$ cat src/rtl/instr_encoder_if.sv
// Bundle-in / program-memory-write-out bus for the instruction encoder.
// The master side produces field bundles and models the memory; the slave side is the encoder.
interface instr_encoder_if;
   logic              in_valid;
   logic              in_ready;
   logic [3:0]        in_opcode;
   logic [3:0]        in_rd;
   logic [3:0]        in_rs1;
   logic [3:0]        in_rs2;
   logic signed [7:0] in_imm;
   logic [11:0]       in_jaddr;
   logic              mem_we;
   logic              mem_ready;
   logic [11:0]       mem_addr;
   logic [15:0]       mem_data;

   modport master (
      output in_valid, in_opcode, in_rd, in_rs1, in_rs2, in_imm, in_jaddr, mem_ready,
      input  in_ready, mem_we, mem_addr, mem_data
   );

   modport slave (
      input  in_valid, in_opcode, in_rd, in_rs1, in_rs2, in_imm, in_jaddr, mem_ready,
      output in_ready, mem_we, mem_addr, mem_data
   );
endinterface

$ cat src/rtl/instr_encoder.sv
// Packs decoded instruction fields into 16-bit words and writes them to sequential
// program-memory addresses through a single holding register.
module instr_encoder (
   input  logic           clk,
   input  logic           rst,
   instr_encoder_if.slave bus,
   input  logic           base_load,
   input  logic [11:0]    base_addr,
   output logic           err,
   output logic [1:0]     err_code,
   output logic [12:0]    word_count
);
   localparam logic [3:0]  OP_UNL    = 4'd1;
   localparam logic [3:0]  OP_JUMP   = 4'd12;
   localparam logic [3:0]  OP_RET    = 4'd14;
   localparam logic [3:0]  OP_BAD    = 4'd15;
   localparam logic [3:0]  RD_RO_MIN = 4'd10;
   localparam logic [12:0] CNT_MAX   = 13'd4096;

   logic        mem_we_q, mem_we_d;
   logic [11:0] mem_addr_q, mem_addr_d;
   logic [15:0] mem_data_q, mem_data_d;
   logic [11:0] ptr_q, ptr_d;
   logic [12:0] cnt_q, cnt_d;
   logic        rej_q, rej_d;
   logic [1:0]  err_code_q, err_code_d;

   logic        accept, retire, wrap_now, reject;
   logic [1:0]  rej_code;
   logic [15:0] enc_word;

   assign bus.in_ready = (!mem_we_q || bus.mem_ready) && !base_load;
   assign accept       = bus.in_valid && bus.in_ready;
   assign retire       = mem_we_q && bus.mem_ready;
   assign wrap_now     = retire && (mem_addr_q == 12'hFFF);

   always_comb begin : decode
      enc_word = 16'h0000;
      reject   = 1'b0;
      rej_code = 2'd0;
      if (bus.in_opcode == OP_BAD) begin
         reject   = 1'b1;
         rej_code = 2'd1;
      end else if (bus.in_opcode == OP_RET) begin
         enc_word = 16'hE000;
      end else if (bus.in_opcode >= OP_JUMP) begin
         enc_word = {bus.in_opcode, bus.in_jaddr};
      end else begin
         if (bus.in_opcode <= OP_UNL)
            enc_word = {bus.in_opcode, bus.in_rd, bus.in_imm};
         else
            enc_word = {bus.in_opcode, bus.in_rd, bus.in_rs1, bus.in_rs2};
         // UNL reads rd as a condition, so only LI/ALU targets are write-protected
         if (bus.in_opcode != OP_UNL && bus.in_rd >= RD_RO_MIN) begin
            reject   = 1'b1;
            rej_code = 2'd2;
         end
      end
   end

   always_comb begin : next_state
      mem_we_d   = mem_we_q;
      mem_addr_d = mem_addr_q;
      mem_data_d = mem_data_q;
      ptr_d      = ptr_q;
      cnt_d      = cnt_q;
      rej_d      = accept && reject;
      err_code_d = err_code_q;
      if (retire) begin
         mem_we_d = 1'b0;
         if (cnt_q != CNT_MAX) cnt_d = cnt_q + 13'd1;
      end
      if (base_load) begin
         ptr_d = base_addr;
         cnt_d = 13'd0;
      end
      if (wrap_now) err_code_d = 2'd3;
      // ptr_q is the address of the next accepted word, so it advances at accept time
      if (accept) begin
         if (reject) begin
            err_code_d = rej_code;
         end else begin
            mem_we_d   = 1'b1;
            mem_addr_d = ptr_q;
            mem_data_d = enc_word;
            ptr_d      = ptr_q + 12'd1;
         end
      end
   end

   always_ff @(posedge clk or posedge rst) begin
      if (rst) begin
         mem_we_q   <= 1'b0;
         mem_addr_q <= 12'd0;
         mem_data_q <= 16'd0;
         ptr_q      <= 12'd0;
         cnt_q      <= 13'd0;
         rej_q      <= 1'b0;
         err_code_q <= 2'd0;
      end else begin
         mem_we_q   <= mem_we_d;
         mem_addr_q <= mem_addr_d;
         mem_data_q <= mem_data_d;
         ptr_q      <= ptr_d;
         cnt_q      <= cnt_d;
         rej_q      <= rej_d;
         err_code_q <= err_code_d;
      end
   end

   // wrap is flagged while the wrapping write is on the bus, before its code is registered
   assign err          = rej_q || wrap_now;
   assign err_code     = wrap_now ? 2'd3 : err_code_q;
   assign bus.mem_we   = mem_we_q;
   assign bus.mem_addr = mem_addr_q;
   assign bus.mem_data = mem_data_q;
   assign word_count   = cnt_q;
endmodule

$ cat src/flat_wrapper.sv
// flat-port wrapper written by rule: the top's interface ports become plain ports
module instr_encoder_flat 
  (clk, rst, base_load, base_addr, err, err_code, word_count, bus_in_valid, bus_in_opcode, bus_in_rd, bus_in_rs1, bus_in_rs2, bus_in_imm, bus_in_jaddr, bus_mem_ready, bus_in_ready, bus_mem_we, bus_mem_addr, bus_mem_data);
  instr_encoder_if bus_i ();
  input  logic clk;
  input  logic rst;
  input  logic base_load;
  input  logic [11:0] base_addr;
  output logic err;
  output logic [1:0] err_code;
  output logic [12:0] word_count;
  input wire logic [$bits(bus_i.in_valid)-1:0] bus_in_valid;
  input wire logic [$bits(bus_i.in_opcode)-1:0] bus_in_opcode;
  input wire logic [$bits(bus_i.in_rd)-1:0] bus_in_rd;
  input wire logic [$bits(bus_i.in_rs1)-1:0] bus_in_rs1;
  input wire logic [$bits(bus_i.in_rs2)-1:0] bus_in_rs2;
  input wire logic [$bits(bus_i.in_imm)-1:0] bus_in_imm;
  input wire logic [$bits(bus_i.in_jaddr)-1:0] bus_in_jaddr;
  input wire logic [$bits(bus_i.mem_ready)-1:0] bus_mem_ready;
  output wire logic [$bits(bus_i.in_ready)-1:0] bus_in_ready;
  output wire logic [$bits(bus_i.mem_we)-1:0] bus_mem_we;
  output wire logic [$bits(bus_i.mem_addr)-1:0] bus_mem_addr;
  output wire logic [$bits(bus_i.mem_data)-1:0] bus_mem_data;
  assign bus_i.in_valid = bus_in_valid;
  assign bus_i.in_opcode = bus_in_opcode;
  assign bus_i.in_rd = bus_in_rd;
  assign bus_i.in_rs1 = bus_in_rs1;
  assign bus_i.in_rs2 = bus_in_rs2;
  assign bus_i.in_imm = bus_in_imm;
  assign bus_i.in_jaddr = bus_in_jaddr;
  assign bus_i.mem_ready = bus_mem_ready;
  assign bus_in_ready = bus_i.in_ready;
  assign bus_mem_we = bus_i.mem_we;
  assign bus_mem_addr = bus_i.mem_addr;
  assign bus_mem_data = bus_i.mem_data;
  instr_encoder u_core (.clk(clk), .rst(rst), .bus(bus_i), .base_load(base_load), .base_addr(base_addr), .err(err), .err_code(err_code), .word_count(word_count));
endmodule
$ cat config.mk
export PLATFORM = asap7
export DESIGN_NAME = instr_encoder_flat
export DESIGN_NICKNAME = d
export VERILOG_FILES = /design/src/rtl/instr_encoder_if.sv /design/src/rtl/instr_encoder.sv /design/src/flat_wrapper.sv
export SDC_FILE = /design/constraint.sdc
export NUM_CORES = 1
export LEC_CHECK = 0
export BUFFER_PORTS_ARGS = -buffer_cell BUFx2_ASAP7_75t_R
export CAP_MARGIN = 20
export CORE_MARGIN = 1
export CORE_UTILIZATION = 49
export CORNER = TC
export DETAILED_ROUTE_END_ITERATION = 7
export PLACE_DENSITY = 0.82
export SLEW_MARGIN = 10
export SYNTH_ARGS = -nofsm -noshare
export SYNTH_HDL_FRONTEND = slang
export SYNTH_SLANG_ARGS = --single-unit
$ cat constraint.sdc
# times in ps, capacitances in fF
create_clock -name clk -period 260 [get_ports clk]
set_clock_uncertainty 5 [all_clocks]
set_input_delay 78 -clock clk [delete_from_list [all_inputs] [get_ports clk]]
set_output_delay 78 -clock clk [all_outputs]
set_load 2 [all_outputs]
==> results of run 1 <==
-- placed cells by master, fill, tap and decap left out, types with 2 or more instances in the layout --
cell type,Yosys,routed
AND2x2,22,19
AND2x4,0,3
AND3x1,17,17
AND4x1,10,9
AO21x1,11,10
AO21x2,0,2
AO221x1,12,12
AO22x1,3,3
AO32x1,10,10
AOI21x1,2,3
BUFx10,0,2
BUFx12f,0,2
BUFx2,15,86
BUFx3,1,97
BUFx6f,1,28
DFFASRHQNx1,57,57
INVx1,60,42
INVx2,0,12
INVx3,0,7
INVx4,0,2
NAND2x1,21,21
NOR2x1,14,13
OA211x2,6,6
OA21x2,20,20
OAI21x1,7,7
OR2x2,16,16
OR3x1,13,13
OR4x1,12,12
OR5x1,3,3
TIEHIx1,1,57
XNOR2x2,6,6
-- stage by stage --
step	utilization, %	setup WS (ps)	cells	hold slack [ps]
after global placement	68.2	-43.3	606	63.2
after global routing	77.6	-101	675	24.7
after CTS	75.1	-91.7	655	30.9
final	77.6	-89.8	675	29.7
after detailed placement	68.2	-49.9	606	64.1
after floorplan	-	-30.1	400	64.6
-- Yosys cell counts (all sizes together) (12+ instances only) --
master     count  area share, %
OR4           12            2.6
BUF           17            2.8
AO221         12            3.7
DFFASRHQN     57             46
OR3           13            2.4
NOR2          14            2.6
INV           60            5.6
NAND2         21            3.9
OR2           16            3.0
AND2          22            4.1
OA21          20            4.4
AND3          17            3.2
-- layer usage --
metal	share of wire, %	up-vias
M5	3.2	0
M6	0	0
M2	32	2267
M4	15	54
M7	0	-
M1	-	1628
M3	49	384
-- cell families after synthesis --
logic type / Yosys count / synth area share [%]
xor gates and xnor gates: 6 / 2.05
other: 1 / 0.0933
AOI/OAI and AO/OA: 73 / 17.9
and+or+nand+nor: 130 / 25.4
buffers and inverters: 77 / 8.43
DFF: 57 / 46.1
-- power by group through the flow --
stage,clock network (W),registers [W],logic (W)
4_1_cts,0.000187,0.000276,0.000262
5_1_grt,0.000199,0.000278,0.000295
2_1_floorplan,0,0.000284,0.000144
3_3_place_gp,0,0.000282,0.000232
3_5_place_dp,0,0.000283,0.000235
6_report,0.000188,0.000276,0.000281
-- worst paths after layout --
check	start	to	cells after the start	slack, ps
min reg2reg	u_core.bus.mem_data[4]	u_core.bus.mem_data[4]	2	63
min	rst	u_core.word_count[3]	3	30
min in group clk	base_addr[7]	u_core.ptr_q[7]	2	30
max	u_core.bus.mem_addr[11]	err_code[1]	4	-90
max in group asynchronous	rst	u_core.bus.mem_addr[1]	3	174
max reg2reg	u_core.bus.mem_we	u_core.ptr_q[3]	8	-65
-- critical path, cell delays in order, from the launching register on --
cell and delay (ps):
DFFASRHQNx1 67, OR4x1 44, OR4x1 49, NAND2x1 20, BUFx3 22
-- flip-flops by register name, summed over array words and instances, names as in the netlist --
name                 count
u_core.bus.mem_addr     12
u_core.bus.mem_data     16
u_core.bus.mem_we        1
u_core.err_code_q        2
u_core.ptr_q            12
u_core.rej_q             1
u_core.word_count       13
-- final cells by class --
class | count | area share (%)
clock inverter | 3 | 0.348
multi-input combinational | 211 | 30.7
sequential | 57 | 30.3
clock buffer | 13 | 1.84
inverter | 60 | 4.17
timing repair buffer | 204 | 26.3
tie | 57 | 3.50
tap | 70 | 2.86
-- repair_timing --
item                                    4_1_cts  5_1_grt
hold buffers                                  0        0
setup buffers                                27       27
endpoints found under the setup margin       60       82
gates resized for setup                      62       20
pin swaps                                    20       16
cloned                                        7        1
==> impl_metrics.json, run 1 <==
{
  "outcome": "finished, violations left",
  "violations": "negative setup slack",
  "wirelength_microns": 1240,
  "timing.final.ws_setup_ps": -89.8,
  "postSynthAreaPerCell_sq_um": 0.136,
  "power.switching_w": 0.000251,
  "peakVddDrop_v": 0.00445,
  "m3_wirelength_microns": 611,
  "synth.distinct_cells": 27,
  "max_freq_mhz": 2860,
  "register_area_sq_um": 21.6,
  "power_density_nw_per_um2": 10500,
  "grt.total_usage_pct": 10.6,
  "finalPower_w": 0.000746,
  "die_y_microns": 11.8,
  "gp_congestion": 0.580,
  "fp.dieArea_sq_um": 139,
  "synthCells": 344,
  "crit_path_max_fanout": 3,
  "place.detailed.hpwl_microns": 824,
  "wl_m2_microns": 403,
  "ys_warn_count": 1,
  "clkSlewWorstSetupHoldPaths_ps": 34,
  "cts_buffers": 9,
  "finalCriticalPeriod_ps": 350,
  "async_reset_ff_share_pct": 100,
  "fp.dieW_microns": 11.8,
  "seq_area_frac_synth_pct": 46.1,
  "relSlewSlack_pct": 66.3,
  "detail-route-antenna-nets": 0,
  "drc_errors": 0,
  "area_growth_pct": 52.1,
  "drv_slew": 0,
  "top_usage_layer": "M2",
  "clock_sinks": 57,
  "fin_crit_sh_pct": 135,
  "design_area_sq_um": 71.3,
  "insertion_delay_ps": 63,
  "drtIter0Drc": 130,
  "portBuffers": 98,
  "viasPerCell": 6.42,
  "p_int_w": 0.000495,
  "grt_pass1_wl_microns": 1920,
  "vias": 4333,
  "hp-class": "in2async",
  "p_clk_share_pct": 25.2,
  "crit_arrival_ps": 267,
  "nNetsFinal": 653,
  "drt-pass1-iter-count": 4,
  "ys.flop_type": "DFFASRHQNx1",
  "finalSetupViolations": 67,
  "grt_pass1_vias": 4111,
  "netlist_area_sq_um": 46.9,
  "cts_tree": "built",
  "multi_input_area_sq_um": 21.9,
  "rsz0062_at_grt": "true",
  "crit_required_ps": 177,
  "ys_ff_latch": 57,
  "place_area_sq_um": 62.6,
  "worstSetupPathType": "reg2out",
  "grt_overflow": 0,
  "max_cap_violations": 0,
  "fillCellCount": 408,
  "wl_m4_microns": 186,
  "p_leak_nw": 65.3,
  "pwr-share-seq_pct": 37.0,
  "grt_max_degree": 58,
  "cts_root_buf": "BUFx2",
  "start_util_pct": 51.0,
  "htreeDepth": 3,
  "wire_per_inst_microns": 1.84,
  "n_antenna_cell": 0,
  "core_area_sq_um": 91.9,
  "start_kind": "register",
  "gr-usage-m4_pct": 5.06,
  "p_comb_share_pct": 37.7,
  "ioPinCount": 99,
  "p_sw_share_pct": 33.7,
  "finalHoldViolations": 0,
  "cp-end-kind": "output port",
  "use_m3_pct": 22.1,
  "fin_setup_tns_ps": -2732,
  "max_slew.worst_pin.slew_ps": 108,
  "cts.path.max_buffers": 2,
  "globalRoutem2Util_pct": 22.2,
  "fp-row-count": 35,
  "drive_gt1_share_pct": 51.9
}
(Power assumes the default switching activity.)
==> run 2, diff against run 1 <==
--- a/config.mk
+++ b/config.mk
@@ -7,6 +7,7 @@
 export LEC_CHECK = 0
 export BUFFER_PORTS_ARGS = -buffer_cell BUFx2_ASAP7_75t_R
 export CAP_MARGIN = 20
+export CORE_ASPECT_RATIO = 2
 export CORE_MARGIN = 1
 export CORE_UTILIZATION = 49
 export CORNER = TC
==> impl_metrics.json, run 2 (synthesized netlist as in run 1, its figures left out) <==
{
  "cts_buffers": 9,
  "grt.total_usage_pct": 10.7,
  "cts_tree": "built",
  "portBuffers": 98,
  "finalSetupViolations": 50,
  "crit_path_max_fanout": 3,
  "crit_chain": "OR4x1 -> OR4x1 -> NAND2x1 -> BUFx3",
  "clock_sinks": 57,
  "violations": "negative setup slack",
  "drtIter0Drc": 90,
  "fillCellCount": 467,
  "viasPerCell": 6.06,
  "ioPinCount": 99,
  "fp.dieW_microns": 8.92,
  "nNetsFinal": 635,
  "die_y_microns": 15.8,
  "place_area_sq_um": 63.9,
  "grt_pass1_wl_microns": 1860,
  "finalCriticalPeriod_ps": 348,
  "critPathBufInv": 1,
  "design_area_sq_um": 69.9,
  "max_freq_mhz": 2870,
  "slowest_delay_ps": 62,
  "insertion_delay_ps": 61,
  "path_common_cell": "OR4x1",
  "place.detailed.hpwl_microns": 922,
  "area_growth_pct": 49.1,
  "max_cap_violations": 0,
  "hp-class": "in2async",
  "fp.dieArea_sq_um": 141,
  "layout_commonest_cell": "BUFx3",
  "r2r_start": "u_core.bus.mem_we",
  "wl_m2_microns": 325,
  "detail-route-antenna-nets": 0,
  "multi_input_area_sq_um": 21.9,
  "dpl_worst_slack_ps": -51.1,
  "cp-end-kind": "output port",
  "m3_wirelength_microns": 699,
  "p_leak_nw": 60.5,
  "finalPower_w": 0.000728,
  "n_antenna_cell": 0,
  "peakVddDrop_v": 0.00253,
  "core_area_sq_um": 92.6,
  "wire_per_inst_microns": 1.75,
  "crit_arrival_ps": 265,
  "worst_path_max_delay_cell": "DFFASRHQNx1",
  "start_kind": "register",
  "relSlewSlack_pct": 80.6,
  "wirelength_microns": 1200,
  "wl_m4_microns": 112,
  "max_slew.worst_pin.slew_ps": 62.1,
  "cts_root_buf": "BUFx4",
  "htreeDepth": 3,
  "fp-row-count": 50,
  "cts.path.max_buffers": 2,
  "worstSetupPathType": "reg2out",
  "drive_gt1_share_pct": 49.9,
  "power_density_nw_per_um2": 10400,
  "drv_slew": 0,
  "grt_max_degree": 19,
  "outcome": "finished, violations left",
  "start_util_pct": 50.6,
  "vias": 4154,
  "grt_pass1_vias": 4066,
  "timing.final.ws_setup_ps": -87.9,
  "drt-pass1-iter-count": 5,
  "holdBufCountCts": 0,
  "grt_overflow": 0,
  "finalHoldViolations": 0,
  "clkSlewWorstSetupHoldPaths_ps": 19,
  "layout_common_cells": "BUFx3, BUFx2, DFFASRHQNx1, TIEHIx1, INVx1",
  "crit_path_start": "u_core.bus.mem_addr[4]",
  "gp_congestion": 0.567,
  "rsz0062_at_grt": "true",
  "largest_register_ffs": 16,
  "crit_family": "simple AND/OR/NAND/NOR gates",
  "fin_crit_sh_pct": 134,
  "register_area_sq_um": 21.6,
  "drc_errors": 0,
  "crit_required_ps": 177
}
==> run 2: cell types whose count changed in the layout (fill, tap and decap cells not counted), moves of 2 or more <==
cell | previous run | this run
INVx4 | 2 | 0
BUFx6f | 28 | 16
BUFx4 | 0 | 9
BUFx2 | 86 | 83
INVx1 | 42 | 44
BUFx3 | 97 | 87
INVx2 | 12 | 10
BUFx10 | 2 | 0
==> run 2: worst paths after layout <==
| kind | endpoint | slack (ps) | depth (start not counted) |
|---|---|---|---|
| worst max-delay path | err_code[0] | -88 | 4 |
| max in group asynchronous | u_core.bus.mem_data[0] | 162 | 3 |
| worst min-delay path | u_core.word_count[3] | 20 | 2 |
| worst max register to register | u_core.ptr_q[6] | -27 | 7 |
| worst min register to register | u_core.bus.mem_data[3] | 63 | 2 |
| min in group clk | u_core.ptr_q[7] | 39 | 2 |
==> run 2: cell type report <==
cell class | instances | share of cell area (%)
inverters | 60 | 4.21
repair buffers | 186 | 23.7
tie cells | 57 | 3.57
well taps | 100 | 4.17
multi-input cells | 211 | 31.3
clock buffers | 14 | 2.13
flip-flops and latches | 57 | 30.9
==> run 2: where the power goes <==
group | switching, W | internal (W)
combinational | 0.000128 | 0.000138
clock | 0.0000871 | 0.0000986
sequential | 0.0000199 | 0.000257
==> run 2: worst reg2reg max path, stage delays in order (launching register included) <==
cell and delay (ps):
DFFASRHQNx1 64, BUFx3 27, NOR2x2 15, OR4x1 42
AOI21x1 35, BUFx6f 32, AND4x1 31, AO221x1 20
==> run 2: stage by stage <==
stage                     hold slack [ps]  utilization [%]  cells  TNS [ps]
after floorplan                      64.6                -    400      -141
after global placement               63.1             69.0    641     -1947
after detailed placement             63.0             69.0    641     -2070
after CTS                            20.0             74.0    677      -990
after global routing                 19.2             75.5    685     -1450
final                                20.1             75.5    685     -1045
==> run 2: metal layers <==
metal  part of all wire [%]  vias to the layer above  GRT usage [%]
M1                        -                     1590              -
M2                       27                     2227           17.1
M3                       58                      274           25.8
M4                      9.3                       63           4.28
M5                      5.3                        0           3.92
M6                        0                        0              0
M7                        0                        -              0
==> run 2: timing repair <==
item | 4_1_cts | 5_1_grt
gates cloned | 4 | 1
setup buffers | 21 | 8
setup endpoints to repair | 64 | 69
pin swaps | 20 | 7
resized for setup | 38 | 23
hold endpoints to repair | 0 | 0
